[src/rtl/dr_alm_dot_acc.sv]
// Signed dot-product accumulator behind an approximate log multiplier.
// It counts a fixed number of product transfers, saturates the running sum and holds the result until it is accepted.
module dr_alm_dot_acc #(
    parameter int unsigned WIDTH     = 16,
    parameter int unsigned ACC_WIDTH = 40,
    parameter int unsigned LEN_WIDTH = 8
) (
    input  logic                   i_clk,
    input  logic                   i_rst,
    input  logic                   i_start,
    input  logic [LEN_WIDTH-1:0]   i_len,
    input  logic                   i_prod_valid,
    input  logic [2*WIDTH-1:0]     i_prod,
    output logic                   o_prod_ready,
    output logic                   o_acc_valid,
    output logic [ACC_WIDTH-1:0]   o_acc,
    output logic                   o_sat,
    input  logic                   i_acc_ready,
    output logic                   o_busy
);

    localparam int unsigned PW  = 2 * WIDTH;
    localparam int unsigned SW  = ACC_WIDTH + 1;
    localparam int unsigned EXT = SW - PW;

    typedef enum logic [1:0] {
        IDLE  = 2'd0,
        ACCUM = 2'd1,
        DONE  = 2'd2
    } state_t;

    state_t                 state_q, state_d;
    logic [ACC_WIDTH-1:0]   acc_q, acc_d;
    logic [LEN_WIDTH-1:0]   cnt_q, cnt_d;
    logic                   sat_q, sat_d;
    logic                   ready_q, valid_q, busy_q;

    logic [SW-1:0]          sum_c;
    logic                   ovf_c;
    logic [ACC_WIDTH-1:0]   rail_c;

    // One guard bit above the accumulator catches overflow; the rail follows the sign of the true sum.
    assign sum_c  = {acc_q[ACC_WIDTH-1], acc_q} + {{EXT{i_prod[PW-1]}}, i_prod};
    assign ovf_c  = sum_c[SW-1] ^ sum_c[SW-2];
    assign rail_c = sum_c[SW-1] ? {1'b1, {(ACC_WIDTH-1){1'b0}}}
                                : {1'b0, {(ACC_WIDTH-1){1'b1}}};

    always_comb begin
        state_d = state_q;
        acc_d   = acc_q;
        cnt_d   = cnt_q;
        sat_d   = sat_q;
        case (state_q)
            IDLE: begin
                if (i_start) begin
                    acc_d   = '0;
                    sat_d   = 1'b0;
                    cnt_d   = i_len;
                    state_d = (i_len == '0) ? DONE : ACCUM;
                end
            end
            ACCUM: begin
                if (i_prod_valid) begin
                    acc_d = ovf_c ? rail_c : sum_c[ACC_WIDTH-1:0];
                    sat_d = sat_q | ovf_c;
                    cnt_d = cnt_q - LEN_WIDTH'(1);
                    if (cnt_q == LEN_WIDTH'(1)) begin
                        state_d = DONE;
                    end
                end
            end
            DONE: begin
                if (i_acc_ready) begin
                    state_d = IDLE;
                end
            end
            default: state_d = IDLE;
        endcase
    end

    // Handshake flags are registered from the next state so no input reaches an output combinationally.
    always_ff @(posedge i_clk or posedge i_rst) begin
        if (i_rst) begin
            state_q <= IDLE;
            acc_q   <= '0;
            cnt_q   <= '0;
            sat_q   <= 1'b0;
            ready_q <= 1'b0;
            valid_q <= 1'b0;
            busy_q  <= 1'b0;
        end else begin
            state_q <= state_d;
            acc_q   <= acc_d;
            cnt_q   <= cnt_d;
            sat_q   <= sat_d;
            ready_q <= (state_d == ACCUM);
            valid_q <= (state_d == DONE);
            busy_q  <= (state_d != IDLE);
        end
    end

    assign o_prod_ready = ready_q;
    assign o_acc_valid  = valid_q;
    assign o_acc        = acc_q;
    assign o_sat        = sat_q;
    assign o_busy       = busy_q;

endmodule

[config.mk]
export PLATFORM = ihp-sg13g2
export DESIGN_NAME = dr_alm_dot_acc
export DESIGN_NICKNAME = d
export VERILOG_FILES = /design/src/rtl/dr_alm_dot_acc.sv
export SDC_FILE = /design/constraint.sdc
export NUM_CORES = 1
export LEC_CHECK = 0
export BUFFER_PORTS_ARGS = -buffer_cell sg13g2_buf_1
export CORE_AREA = 24 24 142 145
export DETAILED_ROUTE_END_ITERATION = 8
export DIE_AREA = 0 0 166 169
export GPL_ROUTABILITY_DRIVEN = 1
export PLACE_DENSITY_LB_ADDON = 0.1
export SYNTH_ARGS = -nofsm -noshare
export SYNTH_HDL_FRONTEND = slang
export SYNTH_SLANG_ARGS = --single-unit
export TNS_END_PERCENT = 10
[constraint.sdc]
create_clock -name i_clk -period 4 [get_ports i_clk]
set_clock_uncertainty 0.05 [all_clocks]
set_input_delay 0.8 -clock i_clk [delete_from_list [all_inputs] [get_ports i_clk]]
set_output_delay 0.8 -clock i_clk [all_outputs]
set_load 0.005 [all_outputs]
### Word level (Yosys, flattened, before mapping)

Cells that the tools add are included.

| storage, ports and cells | value |
|---|---|
| register bits after elaboration | 54 |
| input port bits | 45 |
| output and inout bits | 44 |
| word-level logic and storage cells | 40 |

| operators by class | value |
|---|---|
| add/subtract/negate cells | 2 |
| equality and inequality tests | 7 |
| muxes and demuxes | 17 |
| bitwise logic cells | 2 |
| reduce and logical (&&, ||, !) cells | 5 |

Operators with widths:

| kind | number |
|---|---|
| $mux W40 | 4 |
| $pmux W40 S2 | 1 |
| $add A40 B32 Y41 | 1 |
| $mux W8 | 2 |
| $pmux W8 S2 | 1 |
| $mux W2 | 5 |
| $eq A8 B1 Y1 const B | 1 |
| $logic_not A8 Y1 | 1 |
| $sub A8 B1 Y8 const B | 1 |
| $pmux W2 S3 | 1 |
| $eq A2 B1 Y1 const B | 2 |
| $eq A2 B2 Y1 const B | 2 |
| $ne A2 B2 Y1 const B | 2 |
| $reduce_bool A2 Y1 | 2 |
| $reduce_and A3 Y1 | 1 |
| $logic_not A2 Y1 | 1 |
| $mux W1 | 2 |
| $pmux W1 S2 | 1 |
| $or A1 B1 Y1 | 1 |
| $xor A1 B1 Y1 | 1 |

### Depth between registers and ports, before layout

Gate-level depths: netlist of run 1.

| depth | value |
|---|---|
| depth in word-level cells | 5 |
| mapped depth | 16 |
| gate-level depth less buffers | 13 |

### Worst setup path before layout of run 1

No wires, ideal clock.

| path | value |
|---|---|
| kind | input to register |
| from | input i_prod[3] |
| to | register acc_q[35], in the netlist o_acc[35] |
| library setup time | 119 ps |
| arrival | 2395 ps |
| path slack | 1436 ps |
| stages on the path | 15 |
| buffers on the path | 2 |
| path through | buf_8 > xnor2_1 > nor3_2 > a221oi_1 > nor4_2 > o21ai_1 > a21oi_2 > o21ai_1 > nand2_1 > a21oi_2 > buf_8 > mux2_1 > nand3b_1 > a21oi_1 > a21o_1 |

| between the ends | value |
|---|---|
| cells in the longest elaborated chain, start to end | 5 |

RTL lines:

| what | RTL line | RTL |
|---|---|---|
| start, declared | 13 | `input logic [2*WIDTH-1:0] i_prod,` |
| $add A40 B32 Y41 * | 43 | `assign sum_c = {acc_q[ACC_WIDTH-1], acc_q} + {{EXT{i_prod[PW-1]}}, i_prod};` |
| $mux W40 / $xor A1 B1 Y1 (equally long branches) | 45, 44 |  |
| $mux W40 * | 64 | `acc_d = ovf_c ? rail_c : sum_c[ACC_WIDTH-1:0];` |
| $mux W40 * | 63 | `if (i_prod_valid) begin` |
| $pmux W40 S2 * | 53 | `case (state_q)` |
| end signal, assigned | 85 | `acc_q <= '0;` |
| end signal, assigned | 93 | `acc_q <= acc_d;` |
| end, declared | 33 | `logic [ACC_WIDTH-1:0] acc_q, acc_d;` |

Mark *: on every way between the ends. The rest lies on a longest branch, timed or not. The select of a mux whose other input is x is not followed.
A chain may end at the register's enable or synchronous reset.

### Final worst setup path of run 1

| path | value |
|---|---|
| from | input i_prod[3] |
| to | register acc_q[9], in the netlist o_acc[9] |

Same word-level chain as after synthesis.

==> results of run 1 <==
[how the worst max path moves through the flow]
stage,from,cells after the start,to,slack [ns]
after detailed placement,i_prod[3],14,o_acc[9],0.64
final,i_prod[3],14,o_acc[9],0.90
after global placement,i_prod[3],14,o_acc[8],0.70
after floorplan,i_prod[3],15,o_acc[35],1.44
after CTS,i_prod[3],14,o_acc[9],0.89
after global routing,i_prod[3],14,o_acc[8],0.63
[worst max-delay path, delay by kind of cell]
kind	cells	cell delay, ns
buffers and inverters	3	0.55
xor gates and xnor gates	1	0.16
and+or+nand+nor	4	0.71
AOI/OAI and AO/OA	6	0.95
[synth_stat cells]
cell | count | area (um^2)
a21o_1 | 39 | 495.3
a21oi_1 | 69 | 626.0
a21oi_2 | 3 | 43.55
a221oi_1 | 11 | 159.7
a22oi_1 | 17 | 184.4
and2_1 | 18 | 163.3
and3_1 | 3 | 38.10
and4_1 | 1 | 14.52
buf_1 | 37 | 268.5
buf_2 | 10 | 90.72
buf_4 | 1 | 14.52
buf_8 | 5 | 117.9
dfrbpq_1 | 52 | 2547
inv_1 | 33 | 179.6
mux2_1 | 2 | 36.29
nand2_1 | 82 | 595.1
nand2_2 | 1 | 10.89
nand2b_1 | 12 | 108.9
nand3_1 | 23 | 208.7
nand3b_1 | 7 | 88.91
nand4_1 | 8 | 87.09
nor2_1 | 57 | 413.7
nor2b_1 | 9 | 81.65
nor3_1 | 17 | 154.2
nor3_2 | 1 | 16.33
nor4_1 | 7 | 76.20
nor4_2 | 1 | 21.77
o21ai_1 | 81 | 734.8
or2_1 | 13 | 117.9
or2_2 | 3 | 32.66
or3_1 | 5 | 63.50
or4_1 | 1 | 14.52
xnor2_1 | 35 | 508.0
xor2_1 | 20 | 290.3
[area by class of cell]
cell class | count | area [um^2]
Fill cell | 767 | 4563
Clock inverter | 4 | 21.77
Multi-Input combinational cell | 546 | 5387
Inverter | 33 | 179.6
Sequential cell | 52 | 2547
Clock buffer | 9 | 130.6
Timing Repair Buffer | 131 | 950.7
[kinds of logic after synthesis]
group,synth area share
buffers and inverters,0.07802
multiplexers,0.004217
AND/OR/NAND/NOR,0.2682
XOR/XNOR,0.09278
AO/OA/AOI/OAI,0.2608
flip-flops,0.2960
[routing by layer]
layer / up-vias / share of wire / track usage
Metal4: 0 / 0.043 / 0.001919
Metal2: 2308 / 0.51 / 0.2215
Metal3: 138 / 0.45 / 0.1375
Metal1: 2566 / - / -
Metal5: - / 0 / 0
[power breakdown]
group,internal (mW),switching (mW)
clock network,0.0861,0.115
registers,1.03,0.206
logic,0.611,0.756
total,1.73,1.08
[stage by stage]
| step | hold WS, ns | utilization |
|---|---|---|
| 6_report | 0.2657 | 0.6689 |
| 5_1_grt | 0.2890 | 0.6689 |
| 4_1_cts | 0.2666 | 0.6689 |
| 3_5_place_dp | 0.2514 | 0.6578 |
| 3_3_place_gp | 0.2421 | 0.6578 |
| 2_1_floorplan | 0.2231 | - |
[state kept, by name, summed over array words and instances (netlist names)]
name and cells:
cnt_q 8, o_sat 1, state_q 1, o_busy 1, o_prod_ready 1, o_acc 40
==> out/results.ini, run 1 <==
[outcome]
status = complete, no violations

[routing]
num_vias = 5012
firstDrtPassIters = 4
wl_metal4_um = 798
vias_per_cell = 6.467
ant_nets = 0
drtIter0Drc = 377
wl_metal2_mm = 9.572
wl_metal3_mm = 8.403
wl_per_cell_um = 24.22
totalWireLength_mm = 18.77
route.detailed.drc = 0

[final_layout]
layout_common_cells = buf_1 (131), nand2_1 (82), o21ai_1 (81)
antenna_cells = 0
fin_nets = 818
drive_gt1_frac = 0.02323
syn2layout_area_growth_pct = 7.105
finalNonFillerCells = 775
final_cell_area_mm2 = 0.009217
final_common_cell = buf_1

[timing]
drv_fanout = 0
fmax_ghz = 0.3222
hold_viol = 0
rsz0062_at_grt = no
relSlewSlack = 0.8053
min_period_ns = 3.104
timing.final.ws_setup_ns = 0.8961
tns_ns = 0
setup_viol = 0
tightest_slew_ns = 0.4882
finalCritPeriodShare = 0.7760
drv_slew = 0

[logic_synthesis]
synth.avg_cell_area_um2 = 12.58
ys.warnings.count = 1
ys_types = 34
netlist_area_mm2 = 0.008606
synth_seq_cells = 52
synth_nets = 729
syn_inst = 684
yosysSeqAreaShare = 0.2960

[placed_design]
dpl.cell_count = 762
placed_area_mm2 = 0.009065
io_buffers = 88
post-place-ws_ns = 0.6412
place_congestion = 0.5208
dpl.hpwl_mm = 15.41

[clocking]
htreeDepth = 3
clk_latency_ns = 0.23
cts_tree = built
path_clk_slew_ns = 0.05
clock_sinks = 52
post_cts_resized = 0
cts_made_buffers = 9
cts-root-buf = buf_4
clock_path_buffers = 2
postCtsSetupRepairBufs = 0
ctsHoldBuffers = 0

[worst_setup_path]
critical_path_class = primary input to flop
reg2reg_slack_ns = 1.32
arrival_ns = 3.17
worstSetupStartpointType = primary input
cpMostUsedCell = buf_1
regToRegEndpoint = o_acc[9]
critical_path.max_fanout = 8
critPathRequiredTime_ns = 4.07
rr_worst_depth = 13
crit_path_cell_trace = buf_1 -> xnor2_1 -> nor3_2 -> a221oi_1 -> nor4_2 -> o21ai_1 -> a21oi_2 -> o21ai_1 -> nand4_1 -> buf_1 -> buf_1 -> nand2_1 -> a21oi_1 -> a21o_1
critPathCaptureType = flop
slowest_delay_ns = 0.45
r2r_start = o_acc[3]
slowest_stage = nand4_1

[global_routing]
grt.total_usage = 0.08769
grt_pass1_vias = 4867
antenna_found_initial = 0
grt_max_degree = 9
grt_pass1_wl_mm = 29.73
gr-total-overflow = 0

[die]
die_width_um = 166
core_mm2 = 0.01378
die_h_um = 169
taps = 0
pin_count = 89
start_util = 0.6245
rows = 31
dieArea_mm2 = 0.02805

[hold_path]
min_from = cnt_q[7]
hold_path_end = cnt_q[7]
worstHoldPathCells = 2
hold_path.class = flop to flop

[job]
maxCapViolations = 0

[power]
pwr_density_cell_mw_per_mm2 = 304.5
fin_total_pwr_mw = 2.807
peakVddDrop_mv = 3.133
cellLeakagePower_nw = 316.6

Note: power is estimated with default switching activity, not from simulation.
==> run 2, diff against run 1 <==
--- a/config.mk
+++ b/config.mk
@@ -6,9 +6,9 @@
 export NUM_CORES = 1
 export LEC_CHECK = 0
 export BUFFER_PORTS_ARGS = -buffer_cell sg13g2_buf_1
-export CORE_AREA = 24 24 142 145
+export CORE_AREA = 24 24 146 149
 export DETAILED_ROUTE_END_ITERATION = 8
-export DIE_AREA = 0 0 166 169
+export DIE_AREA = 0 0 170 173
 export GPL_ROUTABILITY_DRIVEN = 1
 export PLACE_DENSITY_LB_ADDON = 0.1
 export SYNTH_ARGS = -nofsm -noshare
==> constraint.sdc (replaced) <==
create_clock -name i_clk -period 3.16 [get_ports i_clk]
set_clock_uncertainty 0.05 [all_clocks]
set_input_delay 0.632 -clock i_clk [delete_from_list [all_inputs] [get_ports i_clk]]
set_output_delay 0.632 -clock i_clk [all_outputs]
set_load 0.005 [all_outputs]
==> run 2 against run 1 <==
Compared with the run above:
- worst hold slack lost 0.0043 ns
- largest power group unchanged
- cell count grew 0.13%
- setup slack lost 0.38 ns
- power grew 27%
==> out/results.ini, run 2 (synthesis results as in run 1) <==
[final_layout]
multi_input_area_mm2 = 0.005387
finalNonFillerCells = 776
layout_common_cells = buf_1 (130), nand2_1 (82), o21ai_1 (81)
largest_register_ffs = 40
drive_gt1_frac = 0.02577
fin_nets = 819
syn2layout_area_growth_pct = 7.232
nFillCells = 850
seqCellArea_mm2 = 0.002547
antenna_cells = 0
final_common_cell = buf_1

[timing]
tns_ns = 0
finalCritPeriodShare = 0.8366
drv_fanout = 0
drv_slew = 0
relSlewSlack = 0.8774
fmax_ghz = 0.3783
tightest_slew_ns = 0.3074
setup_viol = 0
rsz0062_at_grt = no
hold_viol = 0
min_period_ns = 2.644

[global_routing]
grt_max_degree = 9
grt_pass1_wl_mm = 30.52
antenna_found_initial = 0
grt_pass1_vias = 4769
gr-total-overflow = 0
grt.total_usage = 0.08740

[hold_path]
worstHoldPathCells = 2
hold_path.class = flop to flop
hold_path_end = cnt_q[6]
min_from = cnt_q[6]

[routing]
ant_nets = 0
vias_per_cell = 6.515
wl_metal4_um = 903
num_vias = 5056
firstDrtPassIters = 5
drtIter0Drc = 339
route.detailed.drc = 0
wl_metal2_mm = 9.959
wl_per_cell_um = 24.99
wl_metal3_mm = 8.469
totalWireLength_mm = 19.39

[clocking]
ctsHoldBuffers = 0
clock_sinks = 52
clock_path_buffers = 2
cts-root-buf = buf_4
path_clk_slew_ns = 0.05
clk_latency_ns = 0.24
postCtsSetupRepairBufs = 0
post_cts_resized = 0
cts_tree = built
cts_made_buffers = 9
htreeDepth = 3

[worst_setup_path]
critPathRequiredTime_ns = 3.23
critical_path.max_fanout = 8
rr_worst_depth = 14
slowest_stage = a221oi_1
arrival_ns = 2.71
crit_path_cell_trace = buf_1 -> a22oi_1 -> o21ai_1 -> a221oi_1 -> nor4_2 -> o21ai_1 -> a21oi_2 -> o21ai_1 -> nand4_1 -> buf_2 -> buf_2 -> buf_1 -> nand2_1 -> a21oi_1 -> a21o_1
critical_path_class = primary input to flop
slowest_delay_ns = 0.27
critPathCaptureType = flop
regToRegEndpoint = o_acc[13]
cpMostUsedCell = o21ai_1
reg2reg_slack_ns = 0.78
r2r_start = o_acc[1]
worstSetupStartpointType = primary input

[power]
pwr-share-comb = 0.488
cellLeakagePower_nw = 376.1
pwr-share-seq = 0.438
p_int_mw = 2.190
p_clk_frac = 0.074
power_switching_mw = 1.386
pwr_density_cell_mw_per_mm2 = 387.5
peakVddDrop_mv = 7.717
p_sw_frac = 0.3876

[outcome]
status = complete, no violations

[placed_design]
dpl.hpwl_mm = 15.88
io_buffers = 88
dpl.cell_count = 763
place_congestion = 0.5339

[die]
die_h_um = 173
start_util = 0.5835
core_mm2 = 0.01475
dieArea_mm2 = 0.02941
pin_count = 89
rows = 32
taps = 0
die_width_um = 170

[job]
maxCapViolations = 0

## run 2: changes by cell type in the layout (fill, tap and decap cells not counted), sizes merged
cell	change
buf	+1
## run 2: worst max path at each step
stage / start / endpoint / cells past startpoint
2_1_floorplan: i_prod[3] / o_acc[35] / 15
3_3_place_gp: i_prod[9] / o_acc[38] / 14
3_5_place_dp: i_prod[0] / o_acc[8] / 15
4_1_cts: i_prod[9] / o_acc[38] / 14
5_1_grt: i_prod[0] / o_acc[13] / 15
6_report: i_prod[0] / o_acc[13] / 15
## run 2: power groups by stage
stage | clock network, mW | registers, mW | logic (mW)
after floorplan | 0 | 1.47 | 1.40
after global placement | 0 | 1.57 | 1.69
after detailed placement | 0 | 1.58 | 1.74
after CTS | 0.274 | 1.56 | 1.75
after global routing | 0.297 | 1.61 | 1.95
final | 0.264 | 1.57 | 1.74
## run 2: final cells by class
cell class / instances / share of cell area
sequential: 52 / 0.2761
clock buffer: 9 / 0.01416
clock inverter: 4 / 0.002359
timing repair buffer: 132 / 0.1042
inverter: 33 / 0.01947
multi-input combinational: 546 / 0.5838
## run 2: critical path, delay by kind of cell
family / cells / cell delay, ns
AO/OA/AOI/OAI: 8 / 1.18
buffers and inverters: 4 / 0.55
AND/OR/NAND/NOR: 3 / 0.34
## run 2: through the flow
stage	power [mW]	worst slack (ns)	util	cell area [um^2]	hold WS [ns]
finish	3.576	0.5165	0.6257	9228	0.2614
global route	3.850	0.3288	0.6257	9228	0.2838
CTS	3.586	0.5490	0.6257	9228	0.2650
detailed placement	3.315	0.2889	0.6154	9076	0.2509
global placement	3.258	0.3793	0.6154	9076	0.2444
floorplan	2.869	0.7640	-	8606	0.2231
## run 2: metal layers
layer,track usage,vias up,share of wire
Metal5,0,-,0.0031
Metal4,0.0005979,8,0.047
Metal3,0.1341,161,0.44
Metal2,0.2238,2325,0.51
Metal1,-,2562,-
